`src/rtl/mna_flit_boxer.sv`:
```
//------------------------------------------------------------------------------
// mna_flit_boxer
//   Packs one read/write request into a header, address and (writes only)
//   data flit for NoC injection; counts fully sent packets.
// Revision: 1.0 - initial release
//------------------------------------------------------------------------------
`default_nettype none

module mna_flit_boxer #(
   parameter logic [3:0] SRC_ID = 4'd0
) (
   input  logic        clk,
   input  logic        rst_n,
   input  logic        req_valid,
   output logic        req_ready,
   input  logic        req_write,
   input  logic [31:0] req_addr,
   input  logic [31:0] req_data,
   input  logic [3:0]  req_dest,
   output logic        noc_valid,
   input  logic        noc_ready,
   output logic [33:0] noc_data,
   output logic [15:0] pkt_count
);

   localparam logic [1:0] FT_HEAD = 2'b10;
   localparam logic [1:0] FT_ADDR = 2'b00;
   localparam logic [1:0] FT_DATA = 2'b01;

   typedef enum logic [1:0] {
      S_IDLE = 2'd0,
      S_HEAD = 2'd1,
      S_ADDR = 2'd2,
      S_DATA = 2'd3
   } state_t;

   state_t      state_q;
   logic [31:0] addr_q;
   logic [31:0] data_q;
   logic        write_q;
   logic        noc_valid_q;
   logic [33:0] noc_data_q;
   logic [15:0] pkt_count_q;

   logic [33:0] header_d;
   logic [15:0] pkt_count_d;

   // Header is built straight from the request so it can be presented the
   // cycle after acceptance; dest lives on inside the registered flit.
   assign header_d    = {FT_HEAD, 7'b0, req_dest, SRC_ID, req_write, 16'b0};
   assign pkt_count_d = pkt_count_q + 16'd1;

   always_ff @(posedge clk or negedge rst_n) begin
      if (!rst_n) begin
         state_q     <= S_IDLE;
         addr_q      <= '0;
         data_q      <= '0;
         write_q     <= 1'b0;
         noc_valid_q <= 1'b0;
         noc_data_q  <= '0;
         pkt_count_q <= '0;
      end else begin
         case (state_q)
            S_IDLE: begin
               if (req_valid) begin
                  addr_q      <= req_addr;
                  data_q      <= req_data;
                  write_q     <= req_write;
                  noc_valid_q <= 1'b1;
                  noc_data_q  <= header_d;
                  state_q     <= S_HEAD;
               end
            end
            S_HEAD: begin
               if (noc_ready) begin
                  noc_data_q <= {FT_ADDR, addr_q};
                  state_q    <= S_ADDR;
               end
            end
            S_ADDR: begin
               if (noc_ready) begin
                  if (write_q) begin
                     noc_data_q <= {FT_DATA, data_q};
                     state_q    <= S_DATA;
                  end else begin
                     noc_valid_q <= 1'b0;
                     noc_data_q  <= '0;
                     pkt_count_q <= pkt_count_d;
                     state_q     <= S_IDLE;
                  end
               end
            end
            S_DATA: begin
               if (noc_ready) begin
                  noc_valid_q <= 1'b0;
                  noc_data_q  <= '0;
                  pkt_count_q <= pkt_count_d;
                  state_q     <= S_IDLE;
               end
            end
            default: begin
               noc_valid_q <= 1'b0;
               noc_data_q  <= '0;
               state_q     <= S_IDLE;
            end
         endcase
      end
   end

   // Decoded from state so it is already high while reset is asserted.
   assign req_ready = (state_q == S_IDLE);
   assign noc_valid = noc_valid_q;
   assign noc_data  = noc_data_q;
   assign pkt_count = pkt_count_q;

endmodule

`default_nettype wire

```
`config.mk`:
```
export PLATFORM = asap7
export DESIGN_NAME = mna_flit_boxer
export DESIGN_NICKNAME = d
export VERILOG_FILES = /design/src/rtl/mna_flit_boxer.sv
export SDC_FILE = /design/constraint.sdc
export NUM_CORES = 1
export LEC_CHECK = 0
export ABC_AREA = 0
export BUFFER_PORTS_ARGS = -buffer_cell BUFx2_ASAP7_75t_R
export CAP_MARGIN = 20
export CORE_AREA = 2.5 2.5 17.6 17.8
export CORNER = BC
export CTS_BUF_LIST = BUFx4_ASAP7_75t_R BUFx8_ASAP7_75t_R BUFx16f_ASAP7_75t_R
export DETAILED_ROUTE_END_ITERATION = 8
export DIE_AREA = 0 0 20.1 20.3
export PLACE_DENSITY = 0.66
export SKIP_LAST_GASP = 1
export SYNTH_ARGS = -nofsm -noshare
export SYNTH_HDL_FRONTEND = slang
export SYNTH_SLANG_ARGS = --single-unit
```
`constraint.sdc`:
```
# times in ps, capacitances in fF
create_clock -name clk -period 240 [get_ports clk]
set_input_delay 72 -clock clk [delete_from_list [all_inputs] [get_ports clk]]
set_output_delay 72 -clock clk [all_outputs]
set_load 1 [all_outputs]
```
==> results of run 1 <==
per-layer routing:
metal / global-route usage [%] / share of wire, % / up-vias
M5: 2.83 / 7.1 / 0
M6: 0 / 0 / 0
M1: - / - / 1985
M2: 11.1 / 36 / 2813
M4: 3.57 / 13 / 95
M7: 0 / 0 / -
M3: 9.35 / 43 / 311
path summary, 6_finish.rpt:
kind | start | to | slack [ps]
min reg2reg | data_q[31] | noc_data[31] | 33
max reg2reg | state_q[1] | addr_q[17] | -76
min | rst_n | pkt_count[8] | 4
max | state_q[1] | addr_q[17] | -76
max in group asynchronous | rst_n | data_q[5] | 175
min in group clk | req_data[30] | data_q[30] | 6
power by group through the flow:
stage / Sequential [mW] / Clock [mW] / Combinational [mW]
2_1_floorplan: 1.50 / 0 / 1.30
3_3_place_gp: 1.56 / 0 / 1.58
4_1_cts: 1.53 / 1.10 / 1.64
6_report: 1.52 / 1.09 / 1.69
3_5_place_dp: 1.56 / 0 / 1.60
5_1_grt: 1.55 / 1.13 / 1.78
logic make-up after synthesis:
group / share of synthesized area (%)
AOI/OAI and AO/OA: 21.5
DFF: 57.5
and+or+nand+nor: 11.2
buffers and inverters: 6.87
xor gates and xnor gates: 2.96
other: 0.0562
what timing repair did:
action / CTS / global route
cloned: 0 / 1
gates resized for setup: 0 / 4
endpoints found under the setup margin: 2 / 28
setup buffers: 3 / 6
pin swaps: 0 / 1
state kept, by name, summed over array words and instances, names as in the netlist:
name	cells
data_q	32
noc_valid	1
noc_data	34
state_q	2
pkt_count	16
addr_q	32
write_q	1
worst register-to-register path: cells and delay by family, from the launching register on:
family                 cells  stage delay, ps
buffers and inverters      4             217
AOI/OAI and AO/OA          1              19
and+or+nand+nor            1              22
DFF                        1              51
final cells by class:
| type | instances | area share (%) |
|---|---|---|
| clock buffer | 17 | 5.11 |
| tie | 118 | 5.04 |
| sequential | 118 | 43.6 |
| multi-input combinational | 279 | 27.3 |
| timing repair buffer | 150 | 11.7 |
| clock inverter | 15 | 1.44 |
| tap | 110 | 3.13 |
| inverter | 61 | 2.63 |
per-stage QoR:
stage / worst slack, ps / cell area [µm²] / total power [mW] / cells / TNS, ps
2_1_floorplan: 31.6 / 83.0 / 2.80 / 608 / 0
3_3_place_gp: 9.52 / 94.7 / 3.14 / 826 / 0
3_5_place_dp: 8.29 / 94.7 / 3.16 / 826 / 0
4_1_cts: -10.2 / 102 / 4.27 / 861 / -10.2
5_1_grt: -56.5 / 102 / 4.46 / 868 / -936
6_report: -76.1 / 102 / 4.30 / 868 / -1444
cells in the final DEF (no fill, tap or decap), types with 4 or more instances in the layout:
master and count:
BUFx2 123, NAND2x1 8, INVx4 5, OA222x2 5
XNOR2x1 4, OA21x2 33, BUFx16f 16, AND2x2 4
INVx1 59, OR4x1 6, AO21x1 96, OR3x1 8
XNOR2x2 10, OAI21x1 31, INVx2 6, NOR2x1 63
DFFASRHQNx1 118, TIEHIx1 118, BUFx3 21, INVx5 4
==> summary.md, run 1 <==
| Metric | Value |
|---|---|
| Status | finished with violations |
| Failing checks | setup timing |
| Crit path DAT | 386 ps |
| # setup viols final | 41 |
| Synth cell count leaders | 118 x DFFASRHQNx1, 96 x AO21x1, 65 x NOR2x1 |
| Max VDD drop | 0.0111 V |
| H-tree depth | 4 |
| Final Cycle Share | 132% |
| Most frequent cell after synthesis | DFFASRHQNx1 |
| WL M3 | 778 µm |
| Detail Route M4 WL | 242 µm |
| Detail Placement HPWL | 1.30 mm |
| Core Rows | 55 |
| Clock Path Buffers | 2 |
| Clock power frac | 25.3% |
| PD cells | 41900 mW/mm² |
| First-pass GRT wire length | 2.78 mm |
| Via Count | 5204 |
| Pre-Repair DR Iteration Count | 4 |
| Pin count of the biggest net entering global routing | 105 |
| Register area share after synthesis | 57.5% |
| Total CTS buffers | 17 |
| CTS Hold Bufs | 0 |
| Max Clk Rate | 3.16 GHz |
| Final WS setup | -76.1 ps |
| Routed WL per cell | 2.07 µm |
| Clk sink count | 118 |
| Most numerous cell on the critical path | BUFx3 |
| Wl on M2 | 650 µm |
| Reg2reg path depth | 6 |
| Async S/R FF share, synth | 100% |
| Final hold slack | 3.76 ps |
| GP Congestion | 0.523 |
| Root buf cell | BUFx4 |
| LEAKAGE | 45.7 nW |
| Final hold vios | 0 |
| RSZ-0062 raised after global routing | true |
| Synth top area share | 57.5% |
| All-layer global routing usage | 5.40% |
| Initial core utilization | 34.9% |
| Storage cell area | 44.7 µm² |
| Max FO, Critical Path | 105 |
| P_sw | 1.45 mW |
| Cell taking the most area after synthesis | DFFASRHQNx1 |
| Diodes inserted | 0 |
| Cell Int Power | 2.85 mW |
| FILL cells | 1176 |
| Io pins | 125 |
| Syn_area_per_cell | 0.159 µm² |
| Chip Width | 20.1 µm |
| Worst path cell trace | BUFx3 > BUFx3 > AND3x4 > BUFx24 > BUFx4 > AO21x1 |
| Switching Fraction | 33.7% |
| Post-DRT Antenna Nets | 0 |
| DR DRC count | 0 |
| Hold Crit Class | in -> async |
| Core area | 223 µm² |
| Port Buffers | 124 |
| Multi-input gate area | 27.9 µm² |
| Chip height | 20.3 µm |
| Yosys reg bits | 118 |
| Max-slew headroom | 10.8% |
| Vias in the first global route | 5010 |
| Seq pwr share | 35.5% |
| Skew-Pair Late Insertion Delay | 78 ps |
| Top area cells in the synthesized netlist | DFFASRHQNx1 57%, AO21x1 11%, NOR2x1 7.3% |
| Worst Tran Pin Value | 286 ps |
| Setup Crit Path Kind | reg -> reg |
| Layout Nets | 818 |
| Delay-heaviest family, CP | buffers and inverters |
| Synth warn | 1 |
| Slowest-stage cell, CP | BUFx4 |
| Critical path's largest stage delay | 68 ps |
| CTS tree | built |
| Proportion of layout cells with a drive suffix above 1 | 32.2% |
| Tmin final | 316 ps |
| Mapped Cells | 491 |
| Total grt overflow | 0 |
| Vias per std cell | 6.00 |
| Fin Clk Skew | 5.21 ps |
| Syn-to-layout area delta | 31.7% |
| Syn Std Cell Area | 77.8 µm² |
| Count of cell types in the netlist | 26 |
| DR iter-0 viols | 156 |
| Comb pwr share | 39.2% |
| Fin util | 46.0% |
| Ys flop type | DFFASRHQNx1 |
| Worst setup EP type | flip-flop |
| Buf/Inv on CP | 4 |
| Final Slew Violations | 0 |
| Crit path launch type | flip-flop |
| Final Routed Wirelength | 1.80 mm |
| Req. time, crit path | 310 ps |
| CTS clock-pin slew for the worst setup and hold paths | 10 ps |
| Number of cells on the critical path | 6 |
| Max Cap Viol | 0 |
| Die outline area | 408 µm² |
Power figures use the tool's default switching activity.
==> inputs of run 2 (changes only) <==
ABC_AREA = 1   (was 0)
CORE_AREA = 2.5 2.5 18 18.2   (was 2.5 2.5 17.6 17.8)
DIE_AREA = 0 0 20.5 20.7   (was 0 0 20.1 20.3)
==> run 2 against run 1 <==
- the flow now finishes without violations
- register-to-register slack improved by 78 ps
- sequential share of layout area shrank 2.2 points
- synthesized cell count increased by 17%
- core utilization shrank 0.60 points
- critical path depth grew 1
- final area is 5.2% higher
- die area increased by 4.0%
- worst hold slack improved by 2.0 ps
- cell count increased by 10%
- non-clock buffer count decreased by 6
- critical path type unchanged
- critical endpoint is now data_q[7]
==> summary.md, run 2 <==
| Metric | Value |
|---|---|
| Vias per std cell | 5.75 (-4.1%) |
| Diodes inserted | 0 (unchanged) |
| Register area share after synthesis | 53.9% (-3.5 points) |
| Vias in the first global route | 5198 (+3.8%) |
| Routed WL per cell | 1.88 µm (-9.1%) |
| Synth top area share | 53.9% (-3.5 points) |
| Detail Route M4 WL | 177 µm (-27%) |
| Max Clk Rate | 4.19 GHz (+33%) |
| Pre-Repair DR Iteration Count | 4 (unchanged) |
| Port Buffers | 124 (unchanged) |
| Clock Path Buffers | 2 (unchanged) |
| Tot Pwr | 4.19 mW (-2.6%) |
| Post-DRT Antenna Nets | 0 (unchanged) |
| Core Rows | 57 (+3.6%) |
| Most numerous cell on the critical path | BUFx3 |
| Initial core utilization | 34.9% (about the same) |
| Clk sink count | 118 (unchanged) |
| Critical path's largest stage delay | 48 ps (-21 ps) |
| Worst setup EP type | flip-flop |
| DR DRC count | 0 (unchanged) |
| Max FO, Critical Path | 133 (+27%) |
| Commonest non-fill, non-tap cell in the layout | BUFx2 |
| Pin count of the biggest net entering global routing | 134 (+28%) |
| Worst R2R Start | state_q[1] |
| Die outline area | 424 µm² (+4.0%) |
| Via Count | 5489 (+5.5%) |
| H-tree depth | 4 (unchanged) |
| Worst path cell trace | NAND2x2 > BUFx3 > BUFx3 > NOR2x2 > BUFx24 > NOR2x1 > AO21x1 |
| Cell taking the most area after synthesis | DFFASRHQNx1 |
| Worst Tran Pin Value | 174 ps (-111 ps) |
| First-pass GRT wire length | 2.77 mm (-0.18%) |
| Detail Placement HPWL | 1.34 mm (+3.6%) |
| Most frequent cells in the layout | 125 x BUFx2, 119 x NOR2x1, 118 x DFFASRHQNx1, 118 x TIEHIx1, 113 x INVx1 |
| Proportion of layout cells with a drive suffix above 1 | 24.3% (-7.9 points) |
| Syn Std Cell Area | 83.0 µm² (+6.6%) |
| Mapped Cells | 576 (+17%) |
| Final hold vios | 0 (unchanged) |
| Wl on M2 | 677 µm (+4.2%) |
| Critical path startpoint | state_q[1] |
| RSZ-0062 raised after global routing | false |
| Total grt overflow | 0 (unchanged) |
| Chip Width | 20.5 µm (+2.0%) |
| Max Cap Viol | 0 (unchanged) |
| Most frequent cell after synthesis | NOR2x1 |
| Core area | 238 µm² (+6.6%) |
| Root buf cell | BUFx4 |
| Design Area, Final | 108 µm² (+5.2%) |
| GP Congestion | 0.519 (-0.77%) |
| Final hold slack | 5.80 ps (+2.04 ps) |
| Max reg flops | 34 (unchanged) |
| # setup viols final | 0 (-100%) |
| Final Cycle Share | 99.4% (-32 points) |
| All-layer global routing usage | 5.20% (-0.20 points) |
| Synth warn | 1 (unchanged) |
| Chip height | 20.7 µm (+2.0%) |
| Final WS setup | 1.47 ps (+77.6 ps) |
| Skew-Pair Late Insertion Delay | 79 ps (about the same) |
| Setup WS pre-CTS | 22.7 ps (+14.4 ps) |
| Layout Nets | 902 (+10%) |
| Slowest-stage cell, CP | DFFASRHQNx1 |
| Ys flop type | DFFASRHQNx1 |
| LEAKAGE | 51.2 nW (+12%) |
| Synth cell count leaders | 125 x NOR2x1, 118 x DFFASRHQNx1, 115 x INVx1 |
| PD cells | 38800 mW/mm² (-7.4%) |
| Tmin final | 239 ps (-77.6 ps) |
| Hold Crit Class | in -> reg |
| Setup_tns | 0 ps (+1444 ps) |
| DR iter-0 viols | 137 (-12%) |
| Setup Crit Path Kind | reg -> reg |
| Final Slew Violations | 0 (unchanged) |
| Max VDD drop | 0.0188 V (+70%) |
| Max-slew headroom | 45.6% (+35 points) |
| Final Routed Wirelength | 1.80 mm (unchanged) |
| HP Start | req_data[2] |
| Fin Clk Skew | 6.40 ps (+1.19 ps) |
| WL M3 | 796 µm (+2.3%) |
| Crit path launch type | flip-flop |
| Io pins | 125 (unchanged) |
| Top area cells in the synthesized netlist | DFFASRHQNx1 54%, NOR2x1 13%, AO21x1 10% |
| Total CTS buffers | 17 (unchanged) |
| Count of cell types in the netlist | 24 (-7.7%) |
| Crit path DAT | 299 ps (-87 ps) |
| Yosys reg bits | 118 (unchanged) |
| CTS tree | built |
| Cell Area, Placed | 101 µm² (+6.3%) |
| Req. time, crit path | 301 ps (-9 ps) |
| Status | finished, final reports clean |
| Syn_area_per_cell | 0.144 µm² (-9.2%) |
| Async S/R FF share, synth | 100% (unchanged) |
| Syn-to-layout area delta | 30.0% |
| CTS clock-pin slew for the worst setup and hold paths | 10 ps (about the same) |
## run 2: changes by cell type after synthesis, moves of 5 or more
cell / before / now
OR3x1: 8 / 0
OA222x2: 5 / 0
XOR2x2: 0 / 11
INVx1: 59 / 115
XNOR2x2: 10 / 0
OR4x1: 6 / 0
NAND2x1: 8 / 20
AOI22x1: 0 / 27
AOI21x1: 1 / 12
NOR2x1: 65 / 125
OAI21x1: 31 / 5
OA21x2: 33 / 3
## run 2: repair_timing
item                                   CTS  global route
setup buffers                            2             2
endpoints found under the hold margin    8             0
setup endpoints to repair                1            30
pin swaps                                1             1
resized for setup                        0             8
hold buffers                             1             0
## run 2: power by group
part	total, mW	switching, mW	internal [mW]
clock network	1.09	0.364	0.723
logic	1.67	0.905	0.765
registers	1.43	0.231	1.20
## run 2: final cells by class
| cell class | instances | area [µm²] |
|---|---|---|
| fillers | 1230 | 130 |
| clock inverters | 10 | 0.671 |
| inverters | 117 | 5.18 |
| multi-input cells | 313 | 31.2 |
| tie cells | 118 | 5.16 |
| clock buffers | 21 | 5.79 |
| repair buffers | 144 | 11.8 |
| well taps | 114 | 3.32 |
| flip-flops and latches | 118 | 44.7 |
## run 2: through the flow
step	utilization, %	cells
floorplan	-	693
global placement	42.3	919
detailed placement	42.3	919
CTS	45.1	953
global route	45.4	955
finish	45.4	955
## run 2: metal layers
layer  share of wire, %  global-route usage (%)  vias to the layer above
M1                    -                       -                     2163
M2                   38                    10.7                     2974
M3                   44                    9.25                      243
M4                  9.8                    2.81                      107
M5                  8.2                    3.07                        2
M6                    0                       0                        0
M7                    0                       0                        -
## run 2: worst max-delay path, delay by kind of cell (launching register included)
kind / cells / cell delay [ps]
buffers and inverters: 3 / 58
DFF: 1 / 48
and+or+nand+nor: 3 / 48
AOI/OAI and AO/OA: 1 / 15
## run 2: worst paths after layout
| kind | end | slack, ps | cells after the start |
|---|---|---|---|
| max | data_q[7] | 1 | 7 |
| min | data_q[2] | 6 | 2 |
| max reg2reg | data_q[7] | 1 | 7 |
| min reg2reg | pkt_count[9] | 43 | 1 |
| max in group asynchronous | data_q[5] | 159 | 3 |
| min in group asynchronous | pkt_count[0] | 10 | 2 |
## run 2: logic make-up after synthesis
| logic type | share of synthesized area, % |
|---|---|
| simple gates | 16.5 |
| flops | 53.9 |
| other cells | 0.0527 |
| buf+inv | 8.88 |
| compound gates | 18.5 |
| xor+xnor | 2.13 |
==> inputs of run 3 (changes only) <==
CELL_PAD_IN_SITES_DETAIL_PLACEMENT = 0   (was not set)
CELL_PAD_IN_SITES_GLOBAL_PLACEMENT = 1   (was not set)
CORE_AREA = 1 1 16.5 16.7   (was 2.5 2.5 18 18.2)
DIE_AREA = 0 0 17.5 17.7   (was 0 0 20.5 20.7)
PLACE_DENSITY = 0.77   (was 0.66)
==> run 3 against run 2 <==
- combinational power rose by 2%
- clock skew fell by 0.50 ps
- global-route usage rose by 1.5 points
- count of clock-buffer cells in the layout fell by 2
- clock power barely moved
- critical path type is now reg -> out
- largest cell class unchanged
==> summary.md, run 3 (synthesis gave the netlist of run 2 again) <==
| Metric | Value |
|---|---|
| Status | finished, final reports clean |
| DR iter-0 viols | 138 (+0.73%) |
| Vias per std cell | 5.73 (-0.36%) |
| Die outline area | 310 µm² (-27%) |
| # setup viols final | 0 (unchanged) |
| P_sw | 1.54 mW (+2.7%) |
| First-pass GRT wire length | 2.64 mm (-4.8%) |
| Most frequent cells in the layout | 122 x BUFx2, 118 x DFFASRHQNx1, 118 x TIEHIx1, 113 x INVx1, 108 x NOR2x1 |
| Port Buffers | 124 (unchanged) |
| Commonest non-fill, non-tap cell in the layout | BUFx2 |
| Clock Path Buffers | 2 (unchanged) |
| H-tree depth | 4 (unchanged) |
| Pre-Repair DR Iteration Count | 4 (unchanged) |
| DP Cell Count | 925 (+0.65%) |
| Setup Crit Path Kind | reg -> out |
| DR DRC count | 0 (unchanged) |
| Crit path DAT | 164 ps (-136 ps) |
| Cell Int Power | 2.71 mW (+0.70%) |
| Max-slew headroom | 52.2% (+6.6 points) |
| Vias in the first global route | 5295 (+1.9%) |
| Io pins | 125 (unchanged) |
| Skew-Pair Late Insertion Delay | 78 ps (about the same) |
| Comb pwr share | 40.3% (+0.4 points) |
| CTS tree | built |
| Max VDD drop | 0.0110 V (-42%) |
| LEAKAGE | 52.8 nW (+3.1%) |
| Hold Crit Class | in -> reg |
| Tmin final | 236 ps (-2.83 ps) |
| Max FO, Critical Path | 2 (-98%) |
| Worst Tran Pin Value | 153 ps (-21.2 ps) |
| Fin Clk Skew | 5.90 ps (-0.498 ps) |
| RSZ-0062 raised after global routing | true |
| Final WS setup | 4.30 ps (+2.83 ps) |
| Layout Cells excl Fill | 966 (+1.2%) |
| Final Routed Wirelength | 1.65 mm (-8.3%) |
| GP Congestion | 0.543 (+4.7%) |
| Final Cycle Share | 98.2% (-1.2 points) |
| Root buf cell | BUFx4 |
| Switching Fraction | 36.3% (+0.45 points) |
| Final hold slack | 6.27 ps (+0.473 ps) |
| Core area | 238 µm² (unchanged) |
| Max reg flops | 34 (unchanged) |
| Initial core utilization | 34.9% (unchanged) |
| Max Cap Viol | 0 (unchanged) |
| Clk sink count | 118 (unchanged) |
| Routed WL per cell | 1.71 µm (-9.4%) |
| Clock power frac | 25.8% (-0.2 points) |
| Final hold vios | 0 (unchanged) |
| Chip Width | 17.5 µm (-15%) |
| Req. time, crit path | 168 ps (-133 ps) |
| Total CTS buffers | 17 (unchanged) |
| Slowest-stage cell, CP | DFFASRHQNx1 |
| Buf/Inv on CP | 2 (-1) |
| Setup WS pre-CTS | 25.2 ps (+2.48 ps) |
| Syn-to-layout area delta | 32.0% |
| Seq pwr share | 33.9% (-0.3 points) |
| Detail Placement HPWL | 1.19 mm (-11%) |
| Layout Nets | 912 (+1.1%) |
| All-layer global routing usage | 6.71% (+1.5 points) |
| Chip height | 17.7 µm (-14%) |
| Delay-heaviest family, CP | flip-flops |
| Worst path cell trace | NAND2x2 > INVx2 > BUFx3 |
| PD cells | 38800 mW/mm² (-0.11%) |
| CTS clock-pin slew for the worst setup and hold paths | 11 ps (about the same) |
| Pin count of the biggest net entering global routing | 134 (unchanged) |
| Total grt overflow | 0 (unchanged) |
| Fin util | 46.1% (+0.69 points) |
| Diodes inserted | 0 (unchanged) |
| Crit path launch type | flip-flop |
| Final Slew Violations | 0 (unchanged) |
| Via Count | 5532 (+0.78%) |
| Critical path's largest stage delay | 49 ps (about the same) |
| Worst setup EP type | primary output |
| Core Rows | 57 (unchanged) |
| Proportion of layout cells with a drive suffix above 1 | 26.5% (+2.3 points) |
| Post-DRT Antenna Nets | 0 (unchanged) |
| Max Clk Rate | 4.24 GHz (+1.2%) |
run 3: cell types whose count changed in the layout (fill, tap and decap cells not counted), sizes merged:
cell / previous run / this run
BUF: 165 / 173
INV: 127 / 130
run 3: path summary, 6_finish.rpt:
check,start,end,slack (ps),cells after the start
max in group asynchronous,rst_n,addr_q[31],157,2
min,req_data[10],data_q[10],6,2
min reg2reg,pkt_count[9],pkt_count[9],43,1
max,state_q[1],req_ready,4,3
max reg2reg,state_q[1],addr_q[7],5,7
min in group asynchronous,rst_n,addr_q[19],9,1
run 3: layer usage:
metal	global-route usage (%)	routed length [µm]	vias to the layer above
M4	2.69	144	86
M5	2.79	82	0
M7	0	0	-
M3	12.3	765	288
M2	15.5	658	2974
M1	-	-	2184
M6	0	0	0
run 3: metrics by stage:
stage	area, µm²	total power, mW	TNS, ps
2_1_floorplan	88.1	2.72	0
3_3_place_gp	101	3.07	0
3_5_place_dp	101	3.07	0
4_1_cts	108	4.20	0
5_1_grt	109	4.41	-3.11
6_report	109	4.25	0
run 3: power by group through the flow:
stage	Clock (mW)	Combinational [mW]	Sequential [mW]
2_1_floorplan	0	1.31	1.42
3_3_place_gp	0	1.62	1.45
3_5_place_dp	0	1.63	1.45
4_1_cts	1.11	1.66	1.43
5_1_grt	1.14	1.81	1.46
6_report	1.09	1.71	1.44
run 3: worst reg2reg max path: stages, from the launching register on:
cell and delay, ps:
DFFASRHQNx1 49, NAND2x2 16, BUFx3 22, BUFx3 18, NOR2x2 11, BUFx24 24
NOR2x2 64, AO21x1 14
run 3: final cells by class:
class / count / area, µm²
Clock buffer: 19 / 5.58
Timing Repair Buffer: 154 / 12.7
Tie cell: 118 / 5.16
Inverter: 117 / 5.19
Sequential cell: 118 / 44.7
Multi-Input combinational cell: 313 / 31.8
Clock inverter: 13 / 0.977
Tap cell: 114 / 3.32
Fill cell: 1285 / 128
run 3: timing repair:
| action | in CTS | in global routing |
|---|---|---|
| setup buffers | 5 | 5 |
| resized for setup | 1 | 21 |
| hold buffers | 0 | 0 |
| cloned | 0 | 1 |
| hold endpoints to repair | 0 | 0 |
| pin swaps | 1 | 10 |
| endpoints found under the setup margin | 1 | 53 |
